### src/rtl/vm_pkg.sv
// ============================================================================
// Module   : vm_pkg
// Brief    : Shared types and helpers for the multi-candidate voting machine.
// Revision : 1.0
// ============================================================================
`default_nettype none

package vm_pkg;

    localparam int c_MAX_BTNS = 16;
    localparam int c_SEL_W    = 4;

    typedef enum logic [1:0] {
        IDLE     = 2'd0,
        HOLD     = 2'd1,
        CAST     = 2'd2,
        WAIT_REL = 2'd3
    } vm_state_t;

    // True when exactly one bit is set (clears the lowest set bit and tests for zero).
    function automatic logic is_single(input logic [c_MAX_BTNS-1:0] v);
        return (v != '0) && ((v & (v - 16'd1)) == '0);
    endfunction

    function automatic logic [c_SEL_W-1:0] onehot_idx(input logic [c_MAX_BTNS-1:0] v);
        logic [c_SEL_W-1:0] idx;
        idx = '0;
        for (int i = 0; i < c_MAX_BTNS; i++) begin
            if (v[i]) idx = c_SEL_W'(i);
        end
        return idx;
    endfunction

endpackage

`default_nettype wire

### src/rtl/vm_hold_timer.sv
// ============================================================================
// Module   : vm_hold_timer
// Brief    : Loadable up/down counter with clear, enable and a done compare.
// Revision : 1.0
// ============================================================================
`default_nettype none

module vm_hold_timer #(
    parameter int W        = 8,
    parameter bit UP       = 1'b1,
    parameter int DONE_VAL = 0
) (
    input  logic         clk,
    input  logic         rst,
    input  logic         clear,
    input  logic         load,
    input  logic [W-1:0] load_val,
    input  logic         enable,
    output logic [W-1:0] count,
    output logic         done
);

    logic [W-1:0] r_count;

    // Down mode stops at zero so an idle timer stays expired.
    always_ff @(posedge clk or negedge rst) begin
        if (!rst) begin
            r_count <= '0;
        end else if (clear) begin
            r_count <= '0;
        end else if (load) begin
            r_count <= load_val;
        end else if (enable) begin
            if (UP) begin
                r_count <= r_count + W'(1);
            end else if (r_count != '0) begin
                r_count <= r_count - W'(1);
            end
        end
    end

    assign count = r_count;
    assign done  = (r_count == W'(DONE_VAL));

endmodule

`default_nettype wire

### src/rtl/vm_multi.sv
// ============================================================================
// Module   : vm_multi
// Brief    : N-candidate voting machine with hold-to-cast, saturating tallies
//            and a vote LED. Optional macro VM_ARM_EN enables one-vote-per-arm.
// Revision : 1.0
// ============================================================================
`default_nettype none

module vm_multi
    import vm_pkg::*;
#(
    parameter int N_CAND      = 2,
    parameter int CTR_W       = 3,
    parameter int HOLD_CYCLES = 3000000,
    parameter int LED_CYCLES  = 1000000
) (
    input  logic                          clk,
    input  logic                          rst,
    input  logic [N_CAND-1:0]             vote_btn,
    input  logic                          null_btn,
    input  logic                          arm,
    output logic                          led,
    output logic [(N_CAND+1)*CTR_W-1:0]   ctr,
    output logic                          sat,
    output logic                          armed
);

    localparam int               c_NB        = N_CAND + 1;
    localparam int               c_HOLD_W    = $clog2(HOLD_CYCLES + 1);
    localparam int               c_LED_W     = $clog2(LED_CYCLES + 1);
    localparam logic [CTR_W-1:0] c_TALLY_MAX = {CTR_W{1'b1}};

    vm_state_t              r_state, w_state_next;
    logic [c_SEL_W-1:0]     r_sel;
    logic [c_NB-1:0]        w_btn;
    logic [c_MAX_BTNS-1:0]  w_btn_ext;
    logic                   w_single, w_match, w_can_vote;
    logic                   w_sel_load, w_hold_load, w_hold_en, w_hold_clear, w_cast;
    logic                   w_hold_done;
    logic [c_HOLD_W-1:0]    w_unused_hold_cnt;
    logic [c_LED_W-1:0]     w_led_cnt;
    logic                   w_led_done;
    logic [c_NB-1:0]        w_at_max;
    logic                   r_led, r_sat;

    assign w_btn     = {null_btn, vote_btn};
    assign w_btn_ext = c_MAX_BTNS'(w_btn);
    assign w_single  = is_single(w_btn_ext);
    assign w_match   = (w_btn == (c_NB'(1) << r_sel));

`ifdef VM_ARM_EN
    logic r_armed;

    // A coincident arm wins over the clear from CAST.
    always_ff @(posedge clk or negedge rst) begin
        if (!rst)        r_armed <= 1'b0;
        else if (arm)    r_armed <= 1'b1;
        else if (w_cast) r_armed <= 1'b0;
    end

    assign armed      = r_armed;
    assign w_can_vote = r_armed;
`else
    logic w_unused_arm;
    assign w_unused_arm = arm;
    assign armed        = 1'b1;
    assign w_can_vote   = 1'b1;
`endif

    always_ff @(posedge clk or negedge rst) begin
        if (!rst) begin
            r_state <= IDLE;
            r_sel   <= '0;
        end else begin
            r_state <= w_state_next;
            if (w_sel_load) r_sel <= onehot_idx(w_btn_ext);
        end
    end

    always_comb begin
        w_state_next = r_state;
        w_sel_load   = 1'b0;
        w_hold_load  = 1'b0;
        w_hold_en    = 1'b0;
        w_cast       = 1'b0;
        unique case (r_state)
            IDLE: begin
                if (w_can_vote && w_single) begin
                    w_sel_load = 1'b1;
                    if (HOLD_CYCLES == 1) begin
                        w_state_next = CAST;
                    end else begin
                        w_hold_load  = 1'b1;
                        w_state_next = HOLD;
                    end
                end else if (w_btn != '0 && !w_single) begin
                    w_state_next = WAIT_REL;
                end
            end
            HOLD: begin
                if (w_match) begin
                    w_hold_en = 1'b1;
                    if (w_hold_done) w_state_next = CAST;
                end else if (w_btn == '0) begin
                    w_state_next = IDLE;
                end else begin
                    w_state_next = WAIT_REL;
                end
            end
            CAST: begin
                w_cast       = 1'b1;
                w_state_next = WAIT_REL;
            end
            WAIT_REL: begin
                if (w_btn == '0) w_state_next = IDLE;
            end
            default: w_state_next = IDLE;
        endcase
    end

    assign w_hold_clear = (r_state != HOLD) && !w_hold_load;

    // done fires when the count is one short, so this sample completes the hold.
    vm_hold_timer #(
        .W        (c_HOLD_W),
        .UP       (1'b1),
        .DONE_VAL (HOLD_CYCLES - 1)
    ) u_hold_timer (
        .clk      (clk),
        .rst      (rst),
        .clear    (w_hold_clear),
        .load     (w_hold_load),
        .load_val (c_HOLD_W'(1)),
        .enable   (w_hold_en),
        .count    (w_unused_hold_cnt),
        .done     (w_hold_done)
    );

    vm_hold_timer #(
        .W        (c_LED_W),
        .UP       (1'b0),
        .DONE_VAL (1)
    ) u_led_timer (
        .clk      (clk),
        .rst      (rst),
        .clear    (1'b0),
        .load     (w_cast),
        .load_val (c_LED_W'(LED_CYCLES)),
        .enable   (1'b1),
        .count    (w_led_cnt),
        .done     (w_led_done)
    );

    // led tracks the timer's next value so it is a true register yet matches count != 0.
    always_ff @(posedge clk or negedge rst) begin
        if (!rst) begin
            r_led <= 1'b0;
            r_sat <= 1'b0;
        end else begin
            r_led <= w_cast || ((w_led_cnt != '0) && !w_led_done);
            r_sat <= |w_at_max;
        end
    end

    assign led = r_led;
    assign sat = r_sat;

    for (genvar i = 0; i < c_NB; i++) begin : g_tally
        logic [CTR_W-1:0] r_tally;

        always_ff @(posedge clk or negedge rst) begin
            if (!rst) begin
                r_tally <= '0;
            end else if (w_cast && (r_sel == c_SEL_W'(i)) && !w_at_max[i]) begin
                r_tally <= r_tally + CTR_W'(1);
            end
        end

        assign w_at_max[i]              = (r_tally == c_TALLY_MAX);
        assign ctr[i*CTR_W +: CTR_W]    = r_tally;
    end

endmodule

`default_nettype wire

### config.mk
export PLATFORM = asap7
export DESIGN_NAME = vm_multi
export DESIGN_NICKNAME = d
export VERILOG_FILES = /design/src/rtl/vm_pkg.sv /design/src/rtl/vm_hold_timer.sv /design/src/rtl/vm_multi.sv
export SDC_FILE = /design/constraint.sdc
export NUM_CORES = 1
export LEC_CHECK = 0
export BUFFER_PORTS_ARGS = -buffer_cell BUFx2_ASAP7_75t_R
export CORE_ASPECT_RATIO = 0.6
export CORE_MARGIN = 1.2
export CORE_UTILIZATION = 30
export CORNER = TC
export CTS_BUF_LIST = BUFx4_ASAP7_75t_R
export DETAILED_ROUTE_END_ITERATION = 8
export SYNTH_ARGS = -nofsm -noshare
export SYNTH_HDL_FRONTEND = slang
export SYNTH_HIERARCHICAL = 1
export SYNTH_MINIMUM_KEEP_SIZE = 0
export SYNTH_SLANG_ARGS = --single-unit
export TNS_END_PERCENT = 1
### constraint.sdc
# times in ps, capacitances in fF
create_clock -name clk -period 425 [get_ports clk]
set_clock_uncertainty 5 [all_clocks]
set_input_delay 127.5 -clock clk [delete_from_list [all_inputs] [get_ports clk]]
set_output_delay 127.5 -clock clk [all_outputs]
set_load 5 [all_outputs]
Yosys cells after proc, flatten, opt, wreduce, memory -nomap -nowiden
Cells that the tools add are included. Widths: inputs -> output; s select.

Flip-flop bits (word level): 59. Bits of input ports: 6.

$add $sub $neg: 6. Equality and inequality tests: 15. Shift-type cells: 1. Muxes and demuxes: 19. Bitwise gates (word level): 1. Reduce and logical (&&, ||, !) cells: 28.

Operator list (count): $mux 22 (3); $mux 20 (2); $add 22x1->22 const B (1); $eq 22x22->1 const B (1); $eq 20x1->1 const B (1); $reduce_bool 20->1 (1); $sub 20x1->20 const B (1); $and 3x16->16 (1); $logic_not 16->1 (1); $reduce_bool 16->1 (1); $mux 2 (7); $logic_and 1x1->1 (10); $add 3x1->3 const B (3); $eq 3x3->1 const B (3); $pmux 2 s4 (1); $logic_not 1->1 (6); $mux 1 (6); $reduce_bool 3->1 (2); $eq 2x2->1 const B (2); $eq 4x1->1 const B (1); $eq 4x2->1 const B (1); $logic_not 4->1 (1); $shl 1x4->3 const A (1); $sub 3x1->4 const B (1); 12 further kinds (12).

Longest topological paths before layout
Gate-level depths: netlist of run 1.

Depth after elaboration: 9. Depth in mapped cells: 11. Gate-level depth less buffers: 10.

Modules after synthesis
Netlist of run 1, hierarchy kept.

By module, submodules not included: vm_hold_timer (u_hold_timer) (times used 1, cells an instance 170, area an instance 22.176 µm², seq. area each 8.340 µm²); vm_hold_timer (u_led_timer) (times used 1, cells an instance 164, area an instance 21.447 µm², seq. area each 7.582 µm²); vm_multi (times used 1, cells an instance 110, area an instance 13.938 µm², seq. area each 5.686 µm²).

Least setup slack after synthesis of run 1
OpenSTA, ideal clock, no wires.

Path kind: input port to flip-flop. From: input port vote_btn[0]. To: register u_hold_timer.r_count[4], in the netlist u_hold_timer/count[4]. Arrival time: 409.7 ps. Required time: 401.3 ps. Setup slack: -8.4 ps. Stages: 10. Buffers on the path: 1. Cells stage by stage: BUFx6f OR4x1 OA21x2 NAND2x1 AND3x1 INVx1 OR5x1 XNOR2x2 AO21x1 AND2x2.

Elaborated cells on any way between the ends: 15. Those cells by class: 1 x add/sub; 1 x eq/ne; 6 x mux; 1 x bitwise; 6 x reduce/logical.

RTL lines: start, declared (line vm_multi.sv:19) `input logic [N_CAND-1:0] vote_btn,`; $eq 3x3->1 (line vm_multi.sv:49) `assign w_match = (w_btn == (c_NB'(1) << r_sel));`; $mux 1 (line vm_multi.sv:101) `if (w_match) begin`; $mux 1 (line vm_multi.sv:86) `unique case (r_state)`; net w_hold_en (line vm_multi.sv:38) `logic w_sel_load, w_hold_load, w_hold_en, w_hold_clear, w_cast;`; $reduce_bool 3->1 (no source line); end signal, assigned (line vm_hold_timer.sv:32) `r_count <= load_val;`; end signal, assigned (line vm_hold_timer.sv:35) `r_count <= r_count + W'(1);`; end signal, assigned (line vm_hold_timer.sv:37) `r_count <= r_count - W'(1);`; end, declared (line vm_hold_timer.sv:23) `logic [W-1:0] r_count;`.

The timed path passes the listed nets, and every way through them passes these cells. A chain may end at the register's enable or synchronous reset.

Final worst setup path of run 1
From: register r_state[1]. To: register u_led_timer.r_count[17], in the netlist u_led_timer/count[17].

Word-level cells in the longest chain between the ends: 3. Elaborated cells on any way between the ends: 4. Those cells by class: 1 x eq/ne; 2 x mux; 1 x reduce/logical.

RTL lines: start, declared (line vm_multi.sv:33) `vm_state_t r_state, w_state_next;`; start signal, assigned (line vm_multi.sv:75) `r_state <= w_state_next;`; $eq 2x2->1 * (line vm_multi.sv:86); $mux 1 * (line vm_multi.sv:86); net w_cast (line vm_multi.sv:38); $mux 20 / $reduce_bool 2->1 (equally long branches); end signal, assigned (line vm_hold_timer.sv:32); end signal, assigned (line vm_hold_timer.sv:35); end signal, assigned (line vm_hold_timer.sv:37); end, declared (line vm_hold_timer.sv:23).

Mark *: on every way through the listed nets, which the timed path passes. The rest lies on a longest branch.

==> impl_metrics.json, run 1 <==
{
  "leakagePower_nw": 49.9,
  "slew_viol_final": 0,
  "crit_path_start": "r_state[1]",
  "hold_viol": 0,
  "setup_tns_ps": 0,
  "die_y_um": 13.1,
  "cp.required_ps": 464,
  "period_needed_ps": 379,
  "num_io_pins": 18,
  "num_vias": 4547,
  "netlist_area_um2": 57.4,
  "wirelength_um": 1240,
  "rsz0062_at_grt": "no",
  "hold_buffers": 0,
  "wl_per_cell_um": 1.89,
  "drtPass1Iterations": 4,
  "worst_path_max_delay_cell": "DFFASRHQNx1",
  "grt_pass1_wl_um": 1980,
  "final_area_um2": 66.9,
  "grt_pass1_vias": 3969,
  "worstPathArrival_ps": 417,
  "fill_cells": 894,
  "tightest_slew_ps": 113,
  "dp.cells": 641,
  "antenna_left": 0,
  "finalSetupViolations": 0,
  "fin_nets": 580,
  "path_class": "flop to flop",
  "r2r_slack_ps": 46,
  "die_area_um2": 266,
  "avgSynthCellArea_um2": 0.130,
  "grt_usage": 0.0569,
  "io_buffers": 15,
  "row_count": 39,
  "route.detailed.drc": 0,
  "startpoint_type": "flop",
  "end_kind": "flop",
  "slew_headroom": 0.648,
  "cts_resized": 0,
  "h-tree-depth": 3,
  "fin_util": 0.357,
  "drtIter0Drc": 130,
  "viasPerCell": 6.93,
  "clk-insertion-delay-late_ps": 62,
  "cts_buffer_depth": 2,
  "r2r_start": "r_state[1]",
  "hold_class": "flop to flop",
  "cap_violations": 0,
  "insertedDiodeCount": 0,
  "syn_inst": 440,
  "core-area_um2": 187,
  "dp_hpwl_um": 910,
  "min_period_over_period": 0.891,
  "instances_no_fill": 656,
  "cts-root-buf": "BUFx4",
  "cts.sinks": 57,
  "hp-start": "g_tally[0].r_tally[2]",
  "vdd_drop_max_mv": 3.19,
  "drive_gt1_frac": 0.260,
  "grt_max_degree": 25,
  "initial_core_util": 0.307,
  "gp_congestion": 0.570,
  "cts_tree": "built",
  "cp_max_fo": 14,
  "area_growth_pct": 16.5,
  "max_freq_mhz": 2640,
  "powerDensity_nw_per_um2": 8780,
  "postCtsSetupBuffers": 0,
  "clk_pin_slew_ps": 21,
  "path_cells": "INVx1 -> AND2x2 -> INVx1 -> AND2x2 -> AO221x1 -> OA33x2 -> OAI21x1",
  "die-width_um": 20.3,
  "dpl-instance-area_um2": 65.6,
  "outcome": "complete, no violations",
  "gr-total-overflow": 0,
  "cts-buffers-inserted": 9,
  "synth-warning-count": 34,
  "slowest_delay_ps": 89
}
-- flip-flops by register name, summed over array words and instances, names as in the netlist --
register / flops
g_tally.r_tally: 9
r_state: 2
u_led_timer/count: 20
sat: 1
u_hold_timer/count: 22
led: 1
r_sel: 2
-- metrics by stage --
stage	hold WS [ps]	setup slack, ps	power [mW]
finish	55.9	46.2	0.587
global placement	54.3	-0.917	0.483
CTS	56.1	49.8	0.587
global route	58.2	38.8	0.612
detailed placement	55.6	-3.24	0.486
floorplan	52.0	6.06	0.447
-- power by group --
part | leakage [nW] | switching [mW] | internal, mW
Combinational | 40.0 | 0.160 | 0.145
Clock | 1.38 | 0.0598 | 0.0414
Sequential | 8.52 | 0.0345 | 0.146
-- path summary, 6_finish.rpt --
path,to,cells past startpoint
min in group asynchronous,u_led_timer/count[19],1
hold reg to reg,g_tally[0].r_tally[2],1
hold / removal,g_tally[0].r_tally[2],1
setup reg to reg,u_led_timer/count[17],7
setup / recovery,u_led_timer/count[17],7
max in group asynchronous,g_tally[1].r_tally[0],2
-- cell type report --
type                    instances  area [um2]  share of cell area
multi-input cells             290        30.8               0.460
flip-flops and latches         57        21.6               0.323
tie cells                     110        4.81              0.0720
repair buffers                 37        3.08              0.0460
inverters                      69        3.06              0.0458
well taps                      78        2.27              0.0340
clock buffers                   9       0.919              0.0137
clock inverters                 6       0.350             0.00523
-- placed cells by master, fill, tap and decap left out, types with 2 or more instances in the layout --
cell	n
OA33x2	2
AND4x1	4
DFFASRHQNx1	57
BUFx2	15
OR4x1	13
AOI21x1	8
AND2x2	24
TIELOx1	41
OA211x2	4
BUFx4	9
INVx2	9
XNOR2x2	14
NOR2x1	14
AO21x1	37
AO221x1	2
AND5x1	2
AO32x1	18
OAI22x1	6
OA21x2	20
OR5x1	8
OAI21x1	17
OR2x2	10
AND3x1	16
AO22x1	8
BUFx3	21
NAND2x1	17
NAND3x1	2
AND4x2	10
INVx1	66
OR3x1	21
TIEHIx1	69
-- critical path, delay by kind of cell (launching register included) --
family / cells / cell delay, ps
AOI/OAI and AO/OA: 3 / 130
DFF: 1 / 89
and+or+nand+nor: 2 / 75
buffers and inverters: 2 / 57
-- per-layer routing --
layer  GRT usage  routed length, um  share of wire  up-vias
M7             0                  0              0        -
M6             0                  0              0        0
M5        0.0112                 17          0.014        0
M4        0.0222                135           0.11       25
M3        0.0964                520           0.42      263
M2         0.150                568           0.46     2536
M1             -                  -              -     1723
No activity file was read; power rests on OpenSTA's default activity.
==> inputs of run 2 (changes only) <==
Settings changed: ABC_AREA set to 1.
==> run 2 against run 1 <==
Against the previous run:
- sequential cell count unchanged
- combinational power increased by 120%
- critical path depth unchanged
- die area increased by 17%
- wire length increased by 6.8%
- final area increased by 16%
- non-clock buffer count decreased by 11
- synthesized area increased by 20%
- sequential share of layout area decreased by 4.4 points
- register-to-register slack improved by 17 ps
- hold slack got worse by 4.5 ps
- critical endpoint is now u_led_timer/count[12]
- largest cell class unchanged
==> impl_metrics.json, run 2 <==
{
  "cap_violations": 0,
  "netSwitchingFraction": 0.511,
  "cts_resized": 0,
  "max_freq_mhz": 2770,
  "cts-root-buf": "BUFx4",
  "fin_util": 0.350,
  "finalSetupViolations": 0,
  "yosysMostFrequentCell": "INVx1",
  "gr-total-overflow": 0,
  "gp_congestion": 0.528,
  "gr-usage-m2": 0.158,
  "finalPower_mw": 1.01,
  "top_usage_layer": "M2",
  "p_sw_uw": 514,
  "slew_viol_final": 0,
  "cts.sinks": 57,
  "drtPass1Iterations": 3,
  "period_needed_ps": 361,
  "yosys.area.top_type_share": 0.314,
  "worstPathArrival_ps": 396,
  "avgSynthCellArea_um2": 0.127,
  "pre_cts_ws_ps": 22.0,
  "synth_flop_cell": "DFFASRHQNx1",
  "ys_types": 36,
  "cts-buffers-inserted": 9,
  "ys_ff_latch": 57,
  "die-width_um": 22.0,
  "antenna_left": 0,
  "largest_reg_flops": 22,
  "fin_nets": 664,
  "io_buffers": 15,
  "cts_buffer_depth": 2,
  "insertedDiodeCount": 0,
  "h-tree-depth": 3,
  "path_class": "flop to flop",
  "area_growth_pct": 12.4,
  "crit_path_end": "u_led_timer/count[12]",
  "die_y_um": 14.1,
  "grt_usage": 0.0541,
  "netlist_area_um2": 68.8,
  "row_count": 42,
  "hold_viol": 0,
  "p_clk_frac": 0.105,
  "instances_no_fill": 746,
  "outcome": "complete, no violations",
  "hold_class": "flop to flop",
  "final_common_cell": "INVx1",
  "vdd_drop_max_mv": 3.77,
  "dp_hpwl_um": 1050,
  "cp.required_ps": 460,
  "powerDensity_nw_per_um2": 13000,
  "wl_per_cell_um": 1.78,
  "synth_area_leader_cell": "DFFASRHQNx1",
  "startpoint_type": "flop",
  "setup_tns_ps": 0,
  "num_vias": 4743,
  "route.detailed.drc": 0,
  "fill_cells": 1118,
  "r2r_slack_ps": 64,
  "setup_ws_ps": 63.5,
  "num_io_pins": 18,
  "crit_path_start": "u_led_timer/count[1]",
  "intPower_uw": 492,
  "drive_gt1_frac": 0.204,
  "async_flop_share": 1.00,
  "layout_common_cells": "INVx1, OAI21x1, TIEHIx1, NAND2x1, DFFASRHQNx1",
  "cts_tree": "built",
  "synth_area_leaders": "DFFASRHQNx1, OAI21x1, NAND2x1, NOR2x1, INVx1",
  "cp_max_fo": 13,
  "yosysSeqAreaShare": 0.314,
  "grt_util_m4": 0.0187,
  "tightest_slew_ps": 129,
  "initial_core_util": 0.311,
  "r2r_cells": 7,
  "power_frac_seq": 0.243,
  "netlist_top_cells_count": "INVx1, OAI21x1, NAND2x1",
  "core-area_um2": 221,
  "drtIter0Drc": 58,
  "clk-insertion-delay-late_ps": 63,
  "r2r_end": "u_led_timer/count[12]",
  "clk_pin_slew_ps": 20,
  "postCtsSetupBuffers": 0,
  "die_area_um2": 310,
  "end_kind": "flop",
  "hold_buffers": 0,
  "min_period_over_period": 0.851,
  "pwr-share-comb": 0.653,
  "dp.cells": 731,
  "viasPerCell": 6.36,
  "r2r_start": "u_led_timer/count[1]",
  "grt_pass1_wl_um": 2110,
  "wirelength_um": 1330,
  "rsz0062_at_grt": "no",
  "syn_inst": 541,
  "grt_use_m3": 0.0789,
  "grt_pass1_vias": 4077,
  "grt_max_degree": 36,
  "slew_headroom": 0.596,
  "leakagePower_nw": 53.8,
  "synth-warning-count": 34
}
[run 2: logic make-up after synthesis]
| family | share of synthesized area |
|---|---|
| AND/OR/NAND/NOR | 0.316 |
| AO/OA/AOI/OAI | 0.244 |
| buffers and inverters | 0.0856 |
| flip-flops | 0.314 |
| XOR/XNOR | 0.0383 |
| other | 0.00254 |
[run 2: per-layer routing]
layer / part of all wire / wire length [um]
M2: 0.54 / 714
M3: 0.37 / 491
M4: 0.075 / 100
M5: 0.015 / 20
M6: 0 / 0
M7: 0 / 0
[run 2: worst max-delay path, stage by stage, from the launching register on]
cell	delay, ps
DFFASRHQNx1	80
NAND2x2	29
NOR2x2	28
NAND2x2	31
NOR3x1	25
OAI21x1	50
NAND2x2	56
OAI21x1	27
[run 2: how the worst min path moves through the flow]
| stage | from | to | slack (ps) | depth (start not counted) |
|---|---|---|---|---|
| floorplan | g_tally[2].r_tally[2] | g_tally[2].r_tally[2] | 49 | 1 |
| global placement | g_tally[2].r_tally[2] | g_tally[2].r_tally[2] | 51 | 1 |
| detailed placement | g_tally[2].r_tally[2] | g_tally[2].r_tally[2] | 52 | 1 |
| CTS | g_tally[2].r_tally[2] | g_tally[2].r_tally[2] | 52 | 1 |
| global route | g_tally[2].r_tally[2] | g_tally[2].r_tally[2] | 54 | 1 |
| finish | g_tally[2].r_tally[2] | g_tally[2].r_tally[2] | 51 | 1 |
[run 2: power by group through the flow]
stage | Combinational, mW | Sequential, mW | Clock (mW)
floorplan | 0.589 | 0.238 | 0
global placement | 0.655 | 0.248 | 0
detailed placement | 0.658 | 0.248 | 0
CTS | 0.659 | 0.245 | 0.107
global route | 0.691 | 0.248 | 0.113
finish | 0.657 | 0.244 | 0.105
[run 2: metrics by stage]
stage | area [um2] | hold WS (ps)
after floorplan | 73.2 | 48.8
after global placement | 76.0 | 51.1
after detailed placement | 76.0 | 51.7
after CTS | 77.4 | 51.5
after global routing | 77.4 | 54.2
final | 77.4 | 51.3
[run 2: cell type report]
type,count,area [um2],share of cell area
Clock buffer,10,1.02,0.0132
Clock inverter,5,0.306,0.00396
Inverter,87,4.02,0.0520
Multi-Input combinational cell,374,41.2,0.532
Sequential cell,57,21.6,0.279
Tap cell,84,2.45,0.0317
Tie cell,103,4.51,0.0582
Timing Repair Buffer,26,2.29,0.0296
==> inputs of run 3 (changes only) <==
Settings changed: CORE_UTILIZATION 30 to 25, PLACE_DENSITY set to 0.42.
==> run 3 against run 2 <==
Against the previous run:
- sequential power about the same
- final cell count increased by 1.6%
- critical endpoint is now u_led_timer/count[10]
- setup slack got worse by 6.7 ps
- clock-buffer cell count unchanged
- first-iteration DRC count decreased by 53%
- maximum frequency decreased by 1.8%
- hold slack got worse by 1.5 ps
==> impl_metrics.json, run 3 (synthesis results as in run 2) <==
{
  "clk_pin_slew_ps": 23,
  "worst_path_max_delay_cell": "DFFASRHQNx1",
  "grt_use_m3": 0.0786,
  "wirelength_um": 1430,
  "cts_buffer_depth": 2,
  "dp_hpwl_um": 1070,
  "finalSetupViolations": 0,
  "layout_common_cells": "INVx1, OAI21x1, TIEHIx1, NAND2x1, DFFASRHQNx1",
  "io_buffers": 15,
  "antenna_left": 0,
  "grt_max_degree": 58,
  "cts.sinks": 57,
  "gr-total-overflow": 0,
  "drive_gt1_frac": 0.206,
  "cp_num_buf_inv": 0,
  "crit_family": "simple AND/OR/NAND/NOR gates",
  "worstPathArrival_ps": 406,
  "final_area_um2": 77.9,
  "vdd_drop_max_mv": 2.56,
  "clk-insertion-delay-late_ps": 64,
  "hold_buffers": 0,
  "insertedDiodeCount": 0,
  "viasPerCell": 6.23,
  "tightest_slew_ps": 134,
  "setup_tns_ps": 0,
  "core-area_um2": 271,
  "die_area_um2": 363,
  "num_io_pins": 18,
  "cts_tree": "built",
  "postCtsSetupBuffers": 0,
  "cp_max_fo": 13,
  "slowest_delay_ps": 80,
  "row_count": 47,
  "path_cells": "NAND2x2 -> NOR2x2 -> NAND2x2 -> NOR3x1 -> OAI21x1 -> NAND2x2 -> OAI21x1",
  "gr-usage-m2": 0.140,
  "powerDensity_nw_per_um2": 13000,
  "num_vias": 4720,
  "drtPass1Iterations": 4,
  "dpl-instance-area_um2": 76.4,
  "cap_violations": 0,
  "die-width_um": 23.8,
  "route.detailed.drc": 0,
  "path_class": "flop to flop",
  "whs_ps": 49.8,
  "grt_usage": 0.0503,
  "final_common_cell": "INVx1",
  "min_period_over_period": 0.866,
  "h-tree-depth": 3,
  "outcome": "complete, no violations",
  "hold_class": "flop to flop",
  "m4WireLength_um": 79,
  "leakagePower_nw": 54.1,
  "cts-root-buf": "BUFx4",
  "period_needed_ps": 368,
  "rsz0062_at_grt": "no",
  "startpoint_type": "flop",
  "die_y_um": 15.3,
  "finalPower_mw": 1.01,
  "slew_viol_final": 0,
  "largest_reg_flops": 22,
  "hold_viol": 0,
  "gp_congestion": 0.525,
  "fin_nets": 665,
  "cts_resized": 0,
  "max_freq_mhz": 2720,
  "path_common_cell": "NAND2x2",
  "end_kind": "flop",
  "initial_core_util": 0.254,
  "cts-buffers-inserted": 9,
  "top_usage_layer": "M2",
  "grt_util_m4": 0.0174,
  "wl_m2_um": 764,
  "drtIter0Drc": 27,
  "cp.required_ps": 463,
  "slew_headroom": 0.582,
  "area_growth_pct": 13.1,
  "dr_wl_m3_um": 560,
  "wl_per_cell_um": 1.88,
  "r2r_slack_ps": 57,
  "grt_pass1_wl_um": 2270,
  "grt_pass1_vias": 4250
}
## run 3: cell count changes in the layout (fill, tap and decap cells not counted)
cell,before,now
BUFx3,7,8
INVx2,12,10
INVx3,3,5
INVx4,1,2
## run 3: per-stage QoR
stage          utilization  instances  setup WS, ps
6_report             0.288        758          56.8
4_1_cts              0.288        758          58.8
3_5_place_dp         0.282        742          13.5
2_1_floorplan            -        640          34.8
5_1_grt              0.288        758          41.4
3_3_place_gp         0.282        742          16.3
## run 3: power by group
part | leakage, nW | internal [mW] | switching (mW)
Combinational | 43.6 | 0.258 | 0.400
Sequential | 8.88 | 0.189 | 0.0548
Clock | 1.63 | 0.0471 | 0.0668
## run 3: worst paths after layout
kind / startpoint / endpoint / cells after the start
worst max register to register: u_led_timer/count[1] / u_led_timer/count[10] / 7
min in group asynchronous: rst / u_led_timer/count[10] / 2
max in group asynchronous: rst / g_tally[0].r_tally[2] / 2
worst max-delay path: u_led_timer/count[1] / u_led_timer/count[10] / 7
worst min-delay path: g_tally[2].r_tally[2] / g_tally[2].r_tally[2] / 1
worst min register to register: g_tally[2].r_tally[2] / g_tally[2].r_tally[2] / 1
## run 3: final cells by class
type / count / area [um2]
inverter: 87 / 4.02
tap: 94 / 2.74
fill: 1246 / 193
timing repair buffer: 27 / 2.38
tie: 103 / 4.51
clock inverter: 6 / 0.423
multi-input combinational: 374 / 41.2
clock buffer: 10 / 1.02
sequential: 57 / 21.6
## run 3: per-layer routing
metal  vias up  share of wire
M1        1869              -
M4          21          0.055
M5           0          0.015
M7           -              0
M6           0              0
M2        2700           0.54
M3         130           0.39
